File: src/rtl/pong_pkg.sv
// Shared pong definitions: board coordinate width, paddle FSM states and the
// centre/limit helpers used to derive paddle positions.
package pong_pkg;

  localparam int PONG_COORD_W = 6;

  typedef enum logic [1:0] {
    IDLE   = 2'd0,
    HOLD   = 2'd1,
    REPEAT = 2'd2
  } paddle_state_e;

  function automatic int paddle_center(input int game_height, input int paddle_height);
    return (game_height - paddle_height) / 2;
  endfunction

  function automatic int paddle_ymax(input int game_height, input int paddle_height);
    return game_height - paddle_height;
  endfunction

endpackage

File: src/rtl/pong_paddle_multi_ctrl_if.sv
// Paddle controller bus: button/board-position inputs towards the controller,
// draw flags and paddle rows back to the renderer.
interface pong_paddle_multi_ctrl_if
  import pong_pkg::*;
#(
  parameter int NUM_PADDLES = 2,
  parameter int COORD_W     = PONG_COORD_W
);

  logic [COORD_W-1:0]             i_col_count_div;
  logic [COORD_W-1:0]             i_row_count_div;
  logic [NUM_PADDLES-1:0]         i_paddle_up;
  logic [NUM_PADDLES-1:0]         i_paddle_down;
  logic                           i_center;
  logic [NUM_PADDLES-1:0]         o_draw_paddle;
  logic                           o_draw_any;
  logic [NUM_PADDLES*COORD_W-1:0] o_paddle_y;

  modport master (
    output i_col_count_div, i_row_count_div, i_paddle_up, i_paddle_down, i_center,
    input  o_draw_paddle, o_draw_any, o_paddle_y
  );

  modport slave (
    input  i_col_count_div, i_row_count_div, i_paddle_up, i_paddle_down, i_center,
    output o_draw_paddle, o_draw_any, o_paddle_y
  );

endinterface

File: src/rtl/pong_paddle_channel.sv
// One paddle: button synchroniser, step/auto-repeat FSM, clamped y register and
// draw compare. Build with PONG_PADDLE_ACCEL_EN to halve the repeat period after ACCEL_STEPS repeats.
module pong_paddle_channel
  import pong_pkg::*;
#(
  parameter int                 COORD_W       = PONG_COORD_W,
  parameter int                 GAME_HEIGHT   = 30,
  parameter int                 PADDLE_HEIGHT = 6,
  parameter logic [COORD_W-1:0] PADDLE_COL    = '0,
  parameter int                 REPEAT_DELAY  = 12500000,
  parameter int                 REPEAT_PERIOD = 1250000,
  parameter int                 ACCEL_STEPS   = 8
) (
  input  logic               clk,
  input  logic               rst_n,
  input  logic [COORD_W-1:0] col,
  input  logic [COORD_W-1:0] row,
  input  logic               up,
  input  logic               down,
  input  logic               center,
  output logic               draw,
  output logic               draw_hit,
  output logic [COORD_W-1:0] y
);

  localparam int                 CNT_W       = (REPEAT_DELAY > 2) ? $clog2(REPEAT_DELAY) : 1;
  localparam logic [CNT_W-1:0]   DELAY_LOAD  = CNT_W'(REPEAT_DELAY - 1);
  localparam logic [CNT_W-1:0]   PERIOD_LOAD = CNT_W'(REPEAT_PERIOD - 1);
  localparam logic [COORD_W-1:0] Y_CENTER    = COORD_W'(paddle_center(GAME_HEIGHT, PADDLE_HEIGHT));
  localparam logic [COORD_W-1:0] Y_MAX       = COORD_W'(paddle_ymax(GAME_HEIGHT, PADDLE_HEIGHT));
  localparam logic [COORD_W:0]   HEIGHT_EXT  = (COORD_W + 1)'(PADDLE_HEIGHT);

  logic               up_meta_r;
  logic               up_sync_r;
  logic               down_meta_r;
  logic               down_sync_r;
  paddle_state_e      state_r;
  paddle_state_e      state_nxt_s;
  logic [CNT_W-1:0]   cnt_r;
  logic [CNT_W-1:0]   cnt_nxt_s;
  logic [CNT_W-1:0]   reload_s;
  logic               step_s;
  logic               dir_up_r;
  logic [COORD_W-1:0] y_r;
  logic [COORD_W-1:0] y_nxt_s;
  logic               draw_r;
  logic               req_up_s;
  logic               req_down_s;
  logic               req_s;
  logic               reverse_s;
  logic               expired_s;

  // Two-flop synchronisers for the raw button pins
  always_ff @(posedge clk or negedge rst_n) begin
    if (!rst_n) begin
      up_meta_r   <= 1'b0;
      up_sync_r   <= 1'b0;
      down_meta_r <= 1'b0;
      down_sync_r <= 1'b0;
    end else begin
      up_meta_r   <= up;
      up_sync_r   <= up_meta_r;
      down_meta_r <= down;
      down_sync_r <= down_meta_r;
    end
  end

  // Both buttons pressed cancel each other out
  assign req_up_s   = up_sync_r & ~down_sync_r;
  assign req_down_s = down_sync_r & ~up_sync_r;
  assign req_s      = req_up_s | req_down_s;
  assign reverse_s  = req_s & (req_up_s != dir_up_r);
  assign expired_s  = (cnt_r == {CNT_W{1'b0}});

`ifdef PONG_PADDLE_ACCEL_EN
  localparam int               REP_W     = $clog2(ACCEL_STEPS + 1);
  localparam logic [REP_W-1:0] REP_MAX   = REP_W'(ACCEL_STEPS);
  localparam logic [CNT_W-1:0] FAST_LOAD = CNT_W'(REPEAT_PERIOD / 2 - 1);

  logic [REP_W-1:0] rep_r;
  logic [REP_W-1:0] rep_inc_s;
  logic [REP_W-1:0] rep_nxt_s;

  // Saturating repeat count; the HOLD expiry counts as the first repeat
  always_comb begin
    rep_inc_s = (rep_r == REP_MAX) ? rep_r : rep_r + REP_W'(1);
    reload_s  = (rep_inc_s >= REP_MAX) ? FAST_LOAD : PERIOD_LOAD;
    if (center || !req_s || reverse_s || (state_r == IDLE)) begin
      rep_nxt_s = {REP_W{1'b0}};
    end else if (expired_s) begin
      rep_nxt_s = rep_inc_s;
    end else begin
      rep_nxt_s = rep_r;
    end
  end

  // Repeat counter register
  always_ff @(posedge clk or negedge rst_n) begin
    if (!rst_n) begin
      rep_r <= {REP_W{1'b0}};
    end else begin
      rep_r <= rep_nxt_s;
    end
  end
`else
  assign reload_s = PERIOD_LOAD;
`endif

  // FSM state register
  always_ff @(posedge clk or negedge rst_n) begin
    if (!rst_n) begin
      state_r <= IDLE;
    end else begin
      state_r <= state_nxt_s;
    end
  end

  // FSM next state; recentre overrides everything
  always_comb begin
    state_nxt_s = state_r;
    if (center) begin
      state_nxt_s = IDLE;
    end else begin
      case (state_r)
        IDLE:    state_nxt_s = req_s ? HOLD : IDLE;
        HOLD:    state_nxt_s = !req_s ? IDLE : (reverse_s ? HOLD : (expired_s ? REPEAT : HOLD));
        REPEAT:  state_nxt_s = !req_s ? IDLE : (reverse_s ? HOLD : REPEAT);
        default: state_nxt_s = IDLE;
      endcase
    end
  end

  // FSM outputs: step strobe and next repeat-timer value
  always_comb begin
    step_s    = 1'b0;
    cnt_nxt_s = cnt_r;
    if (center) begin
      cnt_nxt_s = {CNT_W{1'b0}};
    end else begin
      case (state_r)
        IDLE: begin
          if (req_s) begin
            step_s    = 1'b1;
            cnt_nxt_s = DELAY_LOAD;
          end else begin
            cnt_nxt_s = {CNT_W{1'b0}};
          end
        end
        HOLD, REPEAT: begin
          if (!req_s) begin
            cnt_nxt_s = {CNT_W{1'b0}};
          end else if (reverse_s) begin
            step_s    = 1'b1;
            cnt_nxt_s = DELAY_LOAD;
          end else if (expired_s) begin
            step_s    = 1'b1;
            cnt_nxt_s = reload_s;
          end else begin
            cnt_nxt_s = cnt_r - CNT_W'(1);
          end
        end
        default: cnt_nxt_s = {CNT_W{1'b0}};
      endcase
    end
  end

  // Step direction always follows the live request, so clamping never touches timing
  always_comb begin
    if (center) begin
      y_nxt_s = Y_CENTER;
    end else if (!step_s) begin
      y_nxt_s = y_r;
    end else if (req_up_s) begin
      y_nxt_s = (y_r != {COORD_W{1'b0}}) ? y_r - COORD_W'(1) : y_r;
    end else begin
      y_nxt_s = (y_r != Y_MAX) ? y_r + COORD_W'(1) : y_r;
    end
  end

  // Datapath registers: timer, direction memory, paddle row
  always_ff @(posedge clk or negedge rst_n) begin
    if (!rst_n) begin
      cnt_r    <= {CNT_W{1'b0}};
      dir_up_r <= 1'b0;
      y_r      <= Y_CENTER;
    end else begin
      cnt_r    <= cnt_nxt_s;
      dir_up_r <= req_s ? req_up_s : dir_up_r;
      y_r      <= y_nxt_s;
    end
  end

  // Extra bit keeps y+PADDLE_HEIGHT from wrapping near the board edge
  assign draw_hit = (col == PADDLE_COL) &&
                    ({1'b0, row} >= {1'b0, y_r}) &&
                    ({1'b0, row} < ({1'b0, y_r} + HEIGHT_EXT));

  // Registered draw flag
  always_ff @(posedge clk or negedge rst_n) begin
    if (!rst_n) begin
      draw_r <= 1'b0;
    end else begin
      draw_r <= draw_hit;
    end
  end

  assign draw = draw_r;
  assign y    = y_r;

endmodule

File: src/rtl/pong_paddle_multi_ctrl.sv
// N-player paddle controller top: one pong_paddle_channel per paddle plus the
// registered any-paddle draw flag. PONG_PADDLE_ACCEL_EN enables repeat acceleration.
module pong_paddle_multi_ctrl
  import pong_pkg::*;
#(
  parameter int                             NUM_PADDLES   = 2,
  parameter int                             COORD_W       = PONG_COORD_W,
  parameter int                             GAME_HEIGHT   = 30,
  parameter int                             PADDLE_HEIGHT = 6,
  parameter logic [NUM_PADDLES*COORD_W-1:0] PADDLE_X      = {6'd39, 6'd0},
  parameter int                             REPEAT_DELAY  = 12500000,
  parameter int                             REPEAT_PERIOD = 1250000,
  parameter int                             ACCEL_STEPS   = 8
) (
  input logic                     i_clk,
  input logic                     i_rst_n,
  pong_paddle_multi_ctrl_if.slave bus
);

  logic [NUM_PADDLES-1:0]         draw_s;
  logic [NUM_PADDLES-1:0]         hit_s;
  logic [NUM_PADDLES*COORD_W-1:0] y_s;
  logic                           draw_any_r;

  for (genvar g = 0; g < NUM_PADDLES; g++) begin : g_paddle
    pong_paddle_channel #(
      .COORD_W       (COORD_W),
      .GAME_HEIGHT   (GAME_HEIGHT),
      .PADDLE_HEIGHT (PADDLE_HEIGHT),
      .PADDLE_COL    (PADDLE_X[g*COORD_W +: COORD_W]),
      .REPEAT_DELAY  (REPEAT_DELAY),
      .REPEAT_PERIOD (REPEAT_PERIOD),
      .ACCEL_STEPS   (ACCEL_STEPS)
    ) u_channel (
      .clk      (i_clk),
      .rst_n    (i_rst_n),
      .col      (bus.i_col_count_div),
      .row      (bus.i_row_count_div),
      .up       (bus.i_paddle_up[g]),
      .down     (bus.i_paddle_down[g]),
      .center   (bus.i_center),
      .draw     (draw_s[g]),
      .draw_hit (hit_s[g]),
      .y        (y_s[g*COORD_W +: COORD_W])
    );
  end

  // OR of the unregistered hits so o_draw_any lines up with o_draw_paddle
  always_ff @(posedge i_clk or negedge i_rst_n) begin
    if (!i_rst_n) begin
      draw_any_r <= 1'b0;
    end else begin
      draw_any_r <= |hit_s;
    end
  end

  assign bus.o_draw_paddle = draw_s;
  assign bus.o_draw_any    = draw_any_r;
  assign bus.o_paddle_y    = y_s;

endmodule
File: src/flat_wrapper.sv
// flat-port wrapper written by rule: the top's interface ports become plain ports
module pong_paddle_multi_ctrl_flat import pong_pkg::*;
#(
  parameter int                             NUM_PADDLES   = 2,
  parameter int                             COORD_W       = PONG_COORD_W,
  parameter int                             GAME_HEIGHT   = 30,
  parameter int                             PADDLE_HEIGHT = 6,
  parameter logic [NUM_PADDLES*COORD_W-1:0] PADDLE_X      = {6'd39, 6'd0},
  parameter int                             REPEAT_DELAY  = 12500000,
  parameter int                             REPEAT_PERIOD = 1250000,
  parameter int                             ACCEL_STEPS   = 8
)
  (i_clk, i_rst_n, bus_i_col_count_div, bus_i_row_count_div, bus_i_paddle_up, bus_i_paddle_down, bus_i_center, bus_o_draw_paddle, bus_o_draw_any, bus_o_paddle_y);
  pong_paddle_multi_ctrl_if #(.NUM_PADDLES(NUM_PADDLES), .COORD_W(COORD_W)) bus_i ();
  input logic i_clk;
  input logic i_rst_n;
  input wire logic [$bits(bus_i.i_col_count_div)-1:0] bus_i_col_count_div;
  input wire logic [$bits(bus_i.i_row_count_div)-1:0] bus_i_row_count_div;
  input wire logic [$bits(bus_i.i_paddle_up)-1:0] bus_i_paddle_up;
  input wire logic [$bits(bus_i.i_paddle_down)-1:0] bus_i_paddle_down;
  input wire logic [$bits(bus_i.i_center)-1:0] bus_i_center;
  output wire logic [$bits(bus_i.o_draw_paddle)-1:0] bus_o_draw_paddle;
  output wire logic [$bits(bus_i.o_draw_any)-1:0] bus_o_draw_any;
  output wire logic [$bits(bus_i.o_paddle_y)-1:0] bus_o_paddle_y;
  assign bus_i.i_col_count_div = bus_i_col_count_div;
  assign bus_i.i_row_count_div = bus_i_row_count_div;
  assign bus_i.i_paddle_up = bus_i_paddle_up;
  assign bus_i.i_paddle_down = bus_i_paddle_down;
  assign bus_i.i_center = bus_i_center;
  assign bus_o_draw_paddle = bus_i.o_draw_paddle;
  assign bus_o_draw_any = bus_i.o_draw_any;
  assign bus_o_paddle_y = bus_i.o_paddle_y;
  pong_paddle_multi_ctrl #(.NUM_PADDLES(NUM_PADDLES), .COORD_W(COORD_W), .GAME_HEIGHT(GAME_HEIGHT), .PADDLE_HEIGHT(PADDLE_HEIGHT), .PADDLE_X(PADDLE_X), .REPEAT_DELAY(REPEAT_DELAY), .REPEAT_PERIOD(REPEAT_PERIOD), .ACCEL_STEPS(ACCEL_STEPS)) u_core (.i_clk(i_clk), .i_rst_n(i_rst_n), .bus(bus_i));
endmodule
File: config.mk
export PLATFORM = ihp-sg13g2
export DESIGN_NAME = pong_paddle_multi_ctrl_flat
export DESIGN_NICKNAME = d
export VERILOG_FILES = /design/src/rtl/pong_pkg.sv /design/src/rtl/pong_paddle_multi_ctrl_if.sv /design/src/rtl/pong_paddle_channel.sv /design/src/rtl/pong_paddle_multi_ctrl.sv /design/src/flat_wrapper.sv
export SDC_FILE = /design/constraint.sdc
export NUM_CORES = 1
export LEC_CHECK = 0
export BUFFER_PORTS_ARGS = -buffer_cell sg13g2_buf_2
export CAP_MARGIN = 30
export CORE_AREA = 18 18 184 187
export CTS_CLUSTER_SIZE = 7
export DETAILED_ROUTE_END_ITERATION = 16
export DIE_AREA = 0 0 202 205
export GPL_ROUTABILITY_DRIVEN = 0
export PLACE_DENSITY = 0.55
export RECOVER_POWER = 50
export SYNTH_ARGS = -nofsm -noshare
export SYNTH_HDL_FRONTEND = slang
export SYNTH_SLANG_ARGS = --single-unit
File: constraint.sdc
create_clock -name i_clk -period 1.5 [get_ports i_clk]
set_input_delay 0.225 -clock i_clk [delete_from_list [all_inputs] [get_ports i_clk]]
set_output_delay 0.225 -clock i_clk [all_outputs]
set_load 0.01 [all_outputs]
==> results of run 1 <==
routing by layer:
| layer | vias to the layer above | global-route usage (%) | share of wire, % |
|---|---|---|---|
| Metal1 | 2057 | - | - |
| Metal2 | 1781 | 12.4 | 53 |
| Metal3 | 79 | 7.70 | 44 |
| Metal4 | 0 | 0 | 2.4 |
| Metal5 | - | 0 | 0 |
per-stage QoR:
step / TNS, ps / power, mW / util, % / cell area [sq um] / worst slack [ps]
2_1_floorplan: 0 / 3.50 / - / 8110 / 1.95
3_3_place_gp: 0 / 3.68 / 31.0 / 8540 / 61.9
3_5_place_dp: 0 / 3.69 / 31.0 / 8540 / 25.4
4_1_cts: 0 / 6.00 / 33.9 / 9340 / 22.3
5_1_grt: -40.3 / 6.18 / 34.2 / 9410 / -27.2
6_report: 0 / 5.97 / 34.2 / 9410 / 67.1
timing repair:
item                                   in CTS  in global routing
endpoints found under the hold margin       2                  2
hold buffers                                2                  2
setup buffers                               0                  3
setup endpoints to repair                   0                 19
gates resized for setup                     0                  6
cells in the final DEF (no fill, tap or decap), types with 7 or more instances in the layout:
cell       n
a21o_1    15
a21oi_1   32
a221oi_1   9
a22oi_1   14
buf_1     55
buf_16    16
buf_2     37
dfrbpq_1  75
inv_1     27
mux2_1     7
nand2_1   17
nand2b_1  16
nand3_1   15
nor2_1    62
nor2b_1   33
nor3_1    30
nor4_1    10
o21ai_1   54
or2_1     20
or3_1      7
or4_1      9
xnor2_1   20
xor2_1     8
cells by family after synthesis:
kind of cell,synth area share (%)
xor gates and xnor gates,5.01
and+or+nand+nor,26.3
DFF,46.5
muxes,1.57
buffers and inverters,5.14
AOI/OAI and AO/OA,15.4
registers in the layout, summed over array words and instances, names as in the netlist:
name / count
u_core.g_paddle.u_channel.up_meta_r: 2
u_core.g_paddle.u_channel.dir_up_r: 2
u_core.g_paddle.u_channel.draw: 2
u_core.g_paddle.u_channel.y: 12
u_core.g_paddle.u_channel.down_meta_r: 2
u_core.g_paddle.u_channel.state_r: 4
u_core.g_paddle.u_channel.cnt_r: 48
u_core.bus.o_draw_any: 1
u_core.g_paddle.u_channel.down_sync_r: 2
u_core.g_paddle.u_channel.up_sync_r: 2
power by group through the flow:
stage	Sequential (mW)	Combinational [mW]	Clock (mW)
2_1_floorplan	2.99	0.502	0
3_3_place_gp	3.01	0.667	0
3_5_place_dp	3.02	0.676	0
4_1_cts	2.99	0.684	2.32
5_1_grt	3.01	0.773	2.41
6_report	2.99	0.693	2.28
final cells by class:
cell class / count / area, sq um / share of cell area, %
Sequential cell: 77 / 3780 / 40.1
Multi-Input combinational cell: 393 / 3940 / 41.9
Clock inverter: 3 / 16.3 / 0.173
Timing Repair Buffer: 96 / 800 / 8.50
Inverter: 24 / 131 / 1.39
Clock buffer: 17 / 749 / 7.96
worst max-delay path: stages, from the launching register on:
cell,delay (ps)
dfrbpq_2,200
nor4_2,170
nand3_1,170
or4_1,230
a221oi_1,130
buf_2,140
nor2b_2,120
mux2_1,160
worst paths after layout:
check,start,to,depth (start not counted),slack (ps)
setup / recovery,u_core.g_paddle[0].u_channel.cnt_r[1]$_DFF_PN0_,u_core.g_paddle[0].u_channel.y[5]$_DFFE_PN0P_,7,70
hold / removal,bus_i_center,u_core.g_paddle[1].u_channel.y[0]$_DFFE_PN0P_,2,130
setup reg to reg,u_core.g_paddle[0].u_channel.cnt_r[1]$_DFF_PN0_,u_core.g_paddle[0].u_channel.y[5]$_DFFE_PN0P_,7,70
hold reg to reg,u_core.g_paddle[1].u_channel.up_meta_r$_DFF_PN0_,u_core.g_paddle[1].u_channel.up_sync_r$_DFF_PN0_,0,190
max in group asynchronous,i_rst_n,u_core.g_paddle[1].u_channel.cnt_r[8]$_DFF_PN0_,3,650
min in group asynchronous,i_rst_n,u_core.g_paddle[1].u_channel.y[2]$_DFFE_PN1P_,1,320
==> metrics.md, run 1 <==
| Metric | Value |
|---|---|
| Mean routed wirelength per cell | around 24 um |
| Status | finished, violations left |
| Most frequent cell after synthesis | dfrbpq_1 |
| Synthesized net count | between 500 and 600 |
| Antenna violations before repair | 0 |
| Sw frac | 19.1% |
| Share of cells above drive strength 1 | 10.5% |
| Well Taps | 0 |
| Fill cells | approximately 1800 |
| Cell-internal power | just under 5 mW |
| Worst-Margin Slew | 279 ps |
| Critical Path Fanout Max | 7 |
| Ant. Diodes | 0 |
| Synth top cells by count | dfrbpq_1 (77), nor2_1 (62), o21ai_1 (54) |
| Nets | 628 |
| Post-synthesis cell count | between 500 and 600 |
| Die Footprint | between 40000 and 50000 sq um |
| Tot GR Track Use | 4.88% |
| Chip Width | between 200 and 250 um |
| Final hold viol count | 0 |
| Comb pwr share | between 10% and 20% |
| Final setup viols | 0 |
| Top cell type by total area after synthesis | dfrbpq_1 |
| Grt ovf | 0 |
| CP Data Required Time | 1680 ps |
| Drt via density | approximately 6.4 |
| Clock transition at the registers of the reported paths | 30 ps |
| Min-Delay Path Class | in -> reg |
| DP HPWL | 11000 um |
| Row cnt | between 40 and 50 |
| DR WL Metal3 | 6400 um |
| Clock Tree Buf Depth | 2 |
| I/O Buffers | 33 |
| CTS tree | built |
| Type of origin of the critical path | register |
| First-pass GRT wire length | between 20000 and 25000 um |
| # IOs | 34 |
| Synth Cell Area | between 8000 and 9000 sq um |
| Hold slack | 133 ps |
| Psw | between 1 and 1.5 mW |
| Power Density | between 600 and 700 nW/um^2 |
| Seq/Total Area, Yosys | 46.5% |
| Initial DRC Count | roughly 190 |
| Max frequency | 698 MHz |
| Largest net degree at the start of global routing | 17 |
| Dpl cells | between 500 and 600 |
| Vias in the first global route | around 4000 |
| Synth Register Bits | slightly below 80 |
| Final worst-path cycle share | a little over nine tenths |
| Main flop type after synthesis | dfrbpq_1 |
| CTS Sinks | 77 |
| Seq pwr share | roughly 50% |
| H-tree depth | 4 |
| Placeable Area | around 28000 sq um |
| Number of CTS-inserted buffers | 17 |
| CP arrival | between 1500 and 2000 ps |
| Yosys warnings | 1 |
| Worst skew pair latency | between 200 and 300 ps |
| Worst Setup End Kind | register |
| Synth top area share | around 47% |
| Max Cap Viol | 0 |
| Lkg Pwr | ~1200 nW |
| Setup Crit Path Kind | reg -> reg |
| Initial Utilization | just under 30% |
| Clk pwr share | about two fifths |
| Non-filler cells, final | a little over 600 |
| Final slew viol count | 0 |
| Metal4 Wirelength | 347 um |
| Min Tclk post-route | roughly 1400 ps |
| Number of routed nets with antenna violations | 0 |
| Main area contributors after synthesis | dfrbpq_1 (47%), o21ai_1 (6.0%), nor2_1 (5.5%), nor2b_1 (3.7%), a21oi_1 (3.6%) |
| DR pass1 iterations | 4 |
| Syn Area/Cell | 15.2 sq um |
| Max-fanout violation count | 1 |
| Final wirelength | around 14000 um |
| Vias | 3917 |
| Metal2 wire length | 7700 um |
| Max Clock Skew | 4.51 ps |
| Worst slew margin | between 80% and 90% |
| Yosys cell types | 28 |
| Area Overhead vs Synth | 16.1% |
| Worst VDD drop | around 4500 uV |
| Unrepaired setup endpoints after global routing | yes |
| Clk root buf | buf_8 |
| Drt drc | 0 |
| Violated checks | max-fanout violations |
| Die height | about 200 um |
(Power assumes the default switching activity.)
==> run 2: changes to the inputs <==
--- a/config.mk
+++ b/config.mk
@@ -16,4 +16,5 @@
 export RECOVER_POWER = 50
 export SYNTH_ARGS = -nofsm -noshare
 export SYNTH_HDL_FRONTEND = slang
+export SYNTH_HIERARCHICAL = 1
 export SYNTH_SLANG_ARGS = --single-unit
==> run 2 against run 1 <==
  * The flow still finishes with violations (max-fanout violations)
  * Critical path type unchanged
  * Critical path depth did not move
  * Worst setup slack improved by 16 ps
  * Clock power about the same
  * Flip-flop and latch count unchanged
  * First-iteration DRC count rose by 25%
  * Via count fell by 0.18%
  * Maximum frequency grew 1.1%
  * Clock-buffer cell count unchanged
  * Die area unchanged
  * Core utilization is 0.34 points higher
==> metrics.md, run 2 <==
| Metric | Value |
|---|---|
| Grt Metal4 use | 0% (unchanged) |
| R2R setup slack | 80 ps (was 70 ps) |
| Violated checks | max-fanout violations (unchanged) |
| Power Density | 637 nW/um^2 (was 634 nW/um^2) |
| DR pass1 iterations | 4 (unchanged) |
| Chip Width | 202 um (unchanged) |
| Area Overhead vs Synth | 17.2% (was 16.1%) |
| Grt Metal2 use | 12.0% (was 12.4%) |
| Synth top cells by count | dfrbpq_1 (77), nor2_1 (63), o21ai_1 (56) (was dfrbpq_1 (77), nor2_1 (62), o21ai_1 (54)) |
| Grt ovf | 0 (unchanged) |
| Worst path cell trace | or4_1, or3_1, buf_1, buf_1, nor4_1, xnor2_1, o21ai_1 (was nor4_2, nand3_1, or4_1, a221oi_1, buf_2, nor2b_2, mux2_1) |
| Well Taps | 0 (unchanged) |
| CP dominant cell by count | buf_1 |
| Unrepaired setup endpoints after global routing | no (was yes) |
| Synth Register Bits | 77 (unchanged) |
| Nets | 629 (was 628) |
| Worst R2R Path Depth | 7 (unchanged) |
| Die Footprint | 41400 sq um (unchanged) |
| Max frequency | 706 MHz (was 698 MHz) |
| Vias in the first global route | 3967 (was 3910) |
| DP HPWL | 11300 um (was 11000 um) |
| Post-synthesis cell count | 514 (was 533) |
| Ant. Diodes | 0 (unchanged) |
| Yosys warnings | 6 (was 1) |
| Largest net degree at the start of global routing | 17 (unchanged) |
| CP arrival | 1580 ps (was 1610 ps) |
| I/O Buffers | 33 (unchanged) |
| Cell-internal power | 4.88 mW (was 4.83 mW) |
| Reg with most FFs | u_core/g_paddle.u_channel/cnt_r (was u_core.g_paddle.u_channel.cnt_r) |
| Final slew viol count | 0 (unchanged) |
| Grt Metal3 use | 7.76% (was 7.70%) |
| Register Area | 3770 sq um (was 3780 sq um) |
| Final wirelength | 14700 um (was 14400 um) |
| Buf/Inv on CP | 2 (was 1) |
| Yosys cell types | 30 (was 28) |
| Clock transition at the registers of the reported paths | 30 ps (about the same) |
| Seq pwr share | 50.1% (was 50.2%) |
| R2r endpoint | u_core/g_paddle[1].u_channel/cnt_r[19]$_DFF_PN0_ (was u_core.g_paddle[0].u_channel.y[5]$_DFFE_PN0P_) |
| CP startpoint | u_core/g_paddle[1].u_channel/cnt_r[0]$_DFF_PN0_ (was u_core.g_paddle[0].u_channel.cnt_r[1]$_DFF_PN0_) |
| Main flop type after synthesis | dfrbpq_1 (unchanged) |
| Synth Cell Area | 8110 sq um (about the same) |
| Critical Path Sink | u_core/g_paddle[1].u_channel/cnt_r[19]$_DFF_PN0_ (was u_core.g_paddle[0].u_channel.y[5]$_DFFE_PN0P_) |
| Clk root buf | buf_8 (unchanged) |
| Worst skew pair latency | 290 ps (about the same) |
| Max Cap Viol | 0 (unchanged) |
| Sw frac | 19.4% (was 19.1%) |
| Main area contributors after synthesis | dfrbpq_1 (47%), o21ai_1 (6.3%), nor2_1 (5.6%), xnor2_1 (5.2%), a21oi_1 (3.1%) (was dfrbpq_1 (47%), o21ai_1 (6.0%), nor2_1 (5.5%), nor2b_1 (3.7%), a21oi_1 (3.6%)) |
| Synthesized net count | 533 (was 552) |
| Psw | 1.18 mW (was 1.14 mW) |
| Mean routed wirelength per cell | 24.0 um (was 23.7 um) |
| CP max stage cell | nor4_1 (was or4_1) |
| Type of origin of the critical path | register (unchanged) |
| Share of cells above drive strength 1 | 10.1% (was 10.5%) |
| Syn Area/Cell | 15.8 sq um (was 15.2 sq um) |
| Vias | 3910 (was 3917) |
| Most frequent cell after synthesis | dfrbpq_1 (unchanged) |
| Drt via density | 6.40 (was 6.42) |
| Min-Delay Path Class | in -> reg (unchanged) |
| Max Clock Skew | 4.66 ps (was 4.51 ps) |
| Drt drc | 0 (unchanged) |
| Synth top area share | 46.5% (about the same) |
| Final worst-path cycle share | 94.5% (was 95.5%) |
| Number of CTS-inserted buffers | 17 (unchanged) |
| H-tree depth | 4 (unchanged) |
| Critical Path Fanout Max | 6 (was 7) |
| Max-fanout violation count | 1 (unchanged) |
| Worst-Margin Slew | 298 ps (was 279 ps) |
| Fill cells | 1785 (was 1804) |
| Final setup viols | 0 (unchanged) |
| Critical Path Stages | 7 (unchanged) |
| CTS Sinks | 77 (unchanged) |
| Setup WS post-layout | 82.9 ps (was 67.1 ps) |
| Setup Crit Path Kind | reg -> reg (unchanged) |
| Seq/Total Area, Yosys | 46.5% (about the same) |
| Gr busiest metal | Metal2 (unchanged) |
| Pre-CTS setup slack | 66.1 ps (was 25.4 ps) |
| Cell class contributing the biggest share of worst-path delay | simple AND/OR/NAND/NOR gates (unchanged) |
| Slowest stage delay, CP | 230 ps (about the same) |
| Worst Setup End Kind | register (unchanged) |
| First-pass GRT wire length | 23800 um (was 23900 um) |
| Clk pwr share | 37.5% (was 38.2%) |
| Clock Tree Buf Depth | 2 (unchanged) |
| CTS tree | built (unchanged) |
| Status | finished, violations left (unchanged) |
| Row cnt | 44 (unchanged) |
| Post-CTS Hold Buffers | 0 (was 2) |
| Max reg flops | 48 (unchanged) |
| Final hold viol count | 0 (unchanged) |
| CP Data Required Time | 1660 ps (was 1680 ps) |
| Initial Utilization | 29.4% (was 29.5%) |
| RR Startpoint | u_core/g_paddle[1].u_channel/cnt_r[0]$_DFF_PN0_ (was u_core.g_paddle[0].u_channel.cnt_r[1]$_DFF_PN0_) |
| Tot GR Track Use | 4.82% (was 4.88%) |
| Top cell type by total area after synthesis | dfrbpq_1 (unchanged) |
| Most frequent cells in the layout | dfrbpq_1 (77), nor2_1 (63), buf_1 (58), o21ai_1 (56), buf_2 (34) (was dfrbpq_1 (75), nor2_1 (62), buf_1 (55), o21ai_1 (54), buf_2 (37)) |
| Antenna violations before repair | 0 (unchanged) |
| # IOs | 34 (unchanged) |
| Design Power | 6.06 mW (was 5.97 mW) |
| Total negative slack | 0 ps (unchanged) |
| Worst VDD drop | 9320 uV (was 4540 uV) |
| Placeable Area | 27500 sq um (unchanged) |
| Initial DRC Count | 239 (was 191) |
| Worst slew margin | 88.1% (was 88.9%) |
| Comb pwr share | 12.4% (was 11.6%) |
| Area of the multi-input gates | 4060 sq um (was 3940 sq um) |
| Lkg Pwr | 1180 nW (about the same) |
| Number of routed nets with antenna violations | 0 (unchanged) |
| Min Tclk post-route | 1420 ps (was 1430 ps) |
| Commonest non-fill, non-tap cell in the layout | dfrbpq_1 (unchanged) |
| Die height | 205 um (unchanged) |
[run 2: power by group through the flow]
stage	logic, mW	registers (mW)	clock network [mW]
floorplan	0.521	3.04	0
global placement	0.721	3.06	0
detailed placement	0.731	3.06	0
global route	0.838	3.05	2.39
CTS	0.737	3.04	2.31
finish	0.749	3.04	2.27
[run 2: how the worst min path moves through the flow]
stage / from / endpoint / slack [ps] / cells past startpoint
finish: bus_i_paddle_down[0] / u_core/g_paddle[0].u_channel/down_meta_r$_DFF_PN0_ / 20 / 1
global route: bus_i_paddle_down[0] / u_core/g_paddle[0].u_channel/down_meta_r$_DFF_PN0_ / 0.8 / 1
CTS: bus_i_paddle_up[1] / u_core/g_paddle[1].u_channel/up_meta_r$_DFF_PN0_ / 9 / 1
detailed placement: u_core/g_paddle[0].u_channel/up_meta_r$_DFF_PN0_ / u_core/g_paddle[0].u_channel/up_sync_r$_DFF_PN0_ / 180 / 0
global placement: u_core/g_paddle[0].u_channel/up_meta_r$_DFF_PN0_ / u_core/g_paddle[0].u_channel/up_sync_r$_DFF_PN0_ / 180 / 0
floorplan: u_core/g_paddle[0].u_channel/down_meta_r$_DFF_PN0_ / u_core/g_paddle[0].u_channel/down_sync_r$_DFF_PN0_ / 180 / 0
[run 2: worst reg2reg max path, stage delays in order, from the launching register on]
cell	delay, ps
dfrbpq_1	210
or4_1	220
or3_1	150
buf_1	130
buf_1	130
nor4_1	230
xnor2_1	150
o21ai_1	70
[run 2: per-stage QoR]
step | instances | utilization, % | cell area, sq um | hold WS, ps
2_1_floorplan | 514 | - | 8110 | 184
3_3_place_gp | 588 | 31.5 | 8690 | 185
3_5_place_dp | 588 | 31.5 | 8690 | 184
4_1_cts | 608 | 34.3 | 9450 | 8.63
5_1_grt | 611 | 34.5 | 9510 | 0.848
6_report | 611 | 34.5 | 9510 | 21.4
[run 2: layout make-up]
class / instances / share of cell area [%]
Timing Repair Buffer: 95 / 8.13
Multi-Input combinational cell: 394 / 42.7
Inverter: 25 / 1.43
Clock buffer: 17 / 7.88
Sequential cell: 77 / 39.7
Clock inverter: 3 / 0.172
[run 2: cells by family after synthesis]
family          after synthesis  synth area share (%)
flops                        77                  46.5
buf+inv                      43                  3.65
mux                          13                  2.91
simple gates                227                  25.7
compound gates              118                  14.8
xor+xnor                     36                  6.44
[run 2: timing repair]
| action | 4_1_cts | 5_1_grt |
|---|---|---|
| resized for setup | 0 | 5 |
| setup buffers | 0 | 3 |
| setup endpoints to repair | 0 | 21 |
[run 2: metal layers]
metal / vias to the layer above / share of wire [%] / wire, um
Metal1: 2064 / - / -
Metal5: - / 0 / 0
Metal4: 0 / 2.6 / 386
Metal2: 1774 / 55 / 8000
Metal3: 72 / 43 / 6290
==> run 3: changes to the inputs <==
==> constraint.sdc (replaced) <==
create_clock -name i_clk -period 1.2 [get_ports i_clk]
set_input_delay 0.18 -clock i_clk [delete_from_list [all_inputs] [get_ports i_clk]]
set_output_delay 0.18 -clock i_clk [all_outputs]
set_load 0.01 [all_outputs]
==> run 3 against run 2 <==
  * The flow finishes with violations (max-fanout violations, negative setup slack)
  * Clock power grew 31%
  * Worst hold slack gained 91 ps
  * Combinational power grew 64%
  * Register-to-register slack lost 250 ps
  * Sequential share of layout area shrank 4.3 points
  * Non-clock buffer count grew 99
  * First-iteration DRC count shrank 0.84%
  * Global-route usage grew 0.43 points
  * Flip-flop and latch count is the same
  * Worst setup slack lost 250 ps
  * Critical endpoint is now u_core/g_paddle[1].u_channel/y[3]$_DFFE_PN1P_
  * Largest cell class unchanged
  * Largest power group unchanged
  * Highest routed layer unchanged
==> metrics.md, run 3 (same netlist as run 2, synthesis figures left out) <==
| Metric | Value |
|---|---|
| First-pass GRT wire length | 26100 um (was 23800 um) |
| Final setup viols | 38 (was 0) |
| Min-Delay Path Class | in -> reg (unchanged) |
| Nets | 728 (was 629) |
| Die height | 205 um (unchanged) |
| Setup WS post-layout | -162 ps (was 82.9 ps) |
| Largest net degree at the start of global routing | 17 (unchanged) |
| Max frequency | 734 MHz (was 706 MHz) |
| Final hold viol count | 0 (unchanged) |
| CP max stage cell | or4_1 (was nor4_1) |
| Hold slack | 113 ps (was 21.4 ps) |
| Lkg Pwr | 1110 nW (was 1180 nW) |
| Tot GR Track Use | 5.25% (was 4.82%) |
| Violated checks | max-fanout violations, negative setup slack (was max-fanout violations) |
| Mean routed wirelength per cell | 22.7 um (was 24.0 um) |
| Area Overhead vs Synth | 32.2% (was 17.2%) |
| Power Density | 745 nW/um^2 (was 637 nW/um^2) |
| Number of routed nets with antenna violations | 0 (unchanged) |
| Critical Path Fanout Max | 7 (was 6) |
| DP HPWL | 12100 um (was 11300 um) |
| Initial Utilization | 29.4% (unchanged) |
| Commonest non-fill, non-tap cell in the layout | buf_1 (was dfrbpq_1) |
| Initial DRC Count | 237 (was 239) |
| Vias | 4354 (was 3910) |
| Buf/Inv on CP | 0 (was 2) |
| Reg with most FFs | u_core/g_paddle.u_channel/cnt_r (unchanged) |
| Slowest stage delay, CP | 310 ps (was 230 ps) |
| Drt drc | 0 (unchanged) |
| CTS tree | built (unchanged) |
| CP arrival | 1540 ps (was 1580 ps) |
| Worst path cell trace | or2_1, or4_1, or4_1, a221oi_1, mux2_1 (was or4_1, or3_1, buf_1, buf_1, nor4_1, xnor2_1, o21ai_1) |
| Fill cells | 1715 (was 1785) |
| Worst VDD drop | 11400 uV (was 9320 uV) |
| Max-fanout violation count | 1 (unchanged) |
| CTS Sinks | 77 (unchanged) |
| Max Clock Skew | 8.97 ps (was 4.66 ps) |
| Chip Width | 202 um (unchanged) |
| CP dominant cell by count | or4_1 (was buf_1) |
| Final instance area | 10700 sq um (was 9510 sq um) |
| CP Data Required Time | 1380 ps (was 1660 ps) |
| Drt via density | 6.05 (was 6.40) |
| Placed cell area | 9390 sq um (was 8690 sq um) |
| Final wirelength | 16300 um (was 14700 um) |
| Grt ovf | 0 (unchanged) |
| Worst-Margin Slew | 354 ps (was 298 ps) |
| Final worst-path cycle share | 114% (was 94.5%) |
| H-tree depth | 4 (unchanged) |
| Status | finished, violations left (unchanged) |
| Clock Tree Buf Depth | 2 (unchanged) |
| Well Taps | 0 (unchanged) |
| Pre-CTS setup slack | -184 ps (was 66.1 ps) |
| Unrepaired setup endpoints after global routing | yes (was no) |
| Worst slew margin | 85.9% (was 88.1%) |
| Max reg flops | 48 (unchanged) |
| Final core utilization | 38.9% (was 34.5%) |
| Row cnt | 44 (unchanged) |
| I/O Buffers | 33 (unchanged) |
| Max Cap Viol | 0 (unchanged) |
| Cell class contributing the biggest share of worst-path delay | simple AND/OR/NAND/NOR gates (unchanged) |
| Share of cells above drive strength 1 | 18.2% (was 10.1%) |
| Min Tclk post-route | 1360 ps (was 1420 ps) |
| Clk root buf | buf_8 (unchanged) |
| DR pass1 iterations | 4 (unchanged) |
| # IOs | 34 (unchanged) |
| Ant. Diodes | 0 (unchanged) |
| Worst Setup End Kind | register (unchanged) |
| Final slew viol count | 0 (unchanged) |
| Worst skew pair latency | 290 ps (about the same) |
| Number of CTS-inserted buffers | 17 (unchanged) |
| Most frequent cells in the layout | buf_1 (139), dfrbpq_1 (66), nor2_1 (59), o21ai_1 (56), buf_2 (51) (was dfrbpq_1 (77), nor2_1 (63), buf_1 (58), o21ai_1 (56), buf_2 (34)) |
| Antenna violations before repair | 0 (unchanged) |
| Clock transition at the registers of the reported paths | 30 ps (about the same) |
| Non-filler cells, final | 720 (was 611) |
| Dpl cells | 666 (was 588) |
| Placeable Area | 27500 sq um (unchanged) |
| Setup Crit Path Kind | reg -> reg (unchanged) |
| Vias in the first global route | 4326 (was 3967) |
| Die Footprint | 41400 sq um (unchanged) |
| Type of origin of the critical path | register (unchanged) |
[run 3: cell types whose count changed in the layout (fill, tap and decap cells not counted), moves of 7 or more]
cell	previous run	this run
nor4_1	16	8
buf_8	1	8
nor4_2	4	12
dfrbpq_1	77	66
buf_2	34	51
buf_1	58	139
dfrbpq_2	0	11
[run 3: power by group]
part	internal (mW)	switching, mW
sequential	3.70	0.0897
clock	2.09	0.882
combinational	0.593	0.636
total	6.38	1.61
[run 3: per-layer routing]
layer | part of all wire (%) | GRT usage [%] | wire length (um) | vias to the layer above
Metal5 | 0 | 0 | 0 | -
Metal4 | 2.1 | 0.0109 | 351 | 0
Metal3 | 43 | 8.30 | 7020 | 90
Metal2 | 55 | 13.3 | 8950 | 1979
Metal1 | - | - | - | 2285
[run 3: through the flow]
step | TNS (ps) | power [mW]
2_1_floorplan | -2480 | 4.47
3_3_place_gp | -4140 | 4.85
3_5_place_dp | -5030 | 4.87
4_1_cts | -3820 | 7.94
5_1_grt | -6780 | 8.29
6_report | -3490 | 7.99
[run 3: worst register-to-register path, stage delays in order (launching register included)]
cell      delay, ps
dfrbpq_1        170
or2_1           120
or4_1           220
or4_1           310
a221oi_1        230
mux2_1          200
[run 3: timing repair]
action | 4_1_cts | 5_1_grt
hold buffers | 4 | 0
hold endpoints to repair | 4 | 0
setup buffers | 5 | 18
endpoints found under the setup margin | 50 | 57
resized for setup | 23 | 44
pin swaps | 26 | 36
gates cloned | 0 | 0
[run 3: cell type report]
type | instances | area, sq um | area share [%]
clock buffers | 27 | 822 | 7.67
clock inverters | 3 | 16.3 | 0.152
flip-flops and latches | 77 | 3790 | 35.4
multi-input cells | 394 | 4280 | 39.9
inverters | 25 | 136 | 1.27
repair buffers | 194 | 1670 | 15.6
[run 3: worst paths after layout]
check / start / to / slack [ps] / depth (start not counted)
min in group asynchronous: i_rst_n / u_core/g_paddle[0].u_channel/cnt_r[22]$_DFF_PN0_ / 200 / 1
hold reg to reg: u_core/g_paddle[0].u_channel/down_meta_r$_DFF_PN0_ / u_core/g_paddle[0].u_channel/down_sync_r$_DFF_PN0_ / 190 / 0
setup / recovery: u_core/g_paddle[1].u_channel/cnt_r[7]$_DFF_PN0_ / u_core/g_paddle[1].u_channel/y[3]$_DFFE_PN1P_ / -160 / 5
max in group asynchronous: i_rst_n / u_core/g_paddle[0].u_channel/cnt_r[0]$_DFF_PN0_ / 410 / 3
setup reg to reg: u_core/g_paddle[1].u_channel/cnt_r[7]$_DFF_PN0_ / u_core/g_paddle[1].u_channel/y[3]$_DFFE_PN1P_ / -160 / 5
hold / removal: bus_i_col_count_div[4] / u_core/g_paddle[1].u_channel/draw$_DFF_PN0_ / 110 / 4
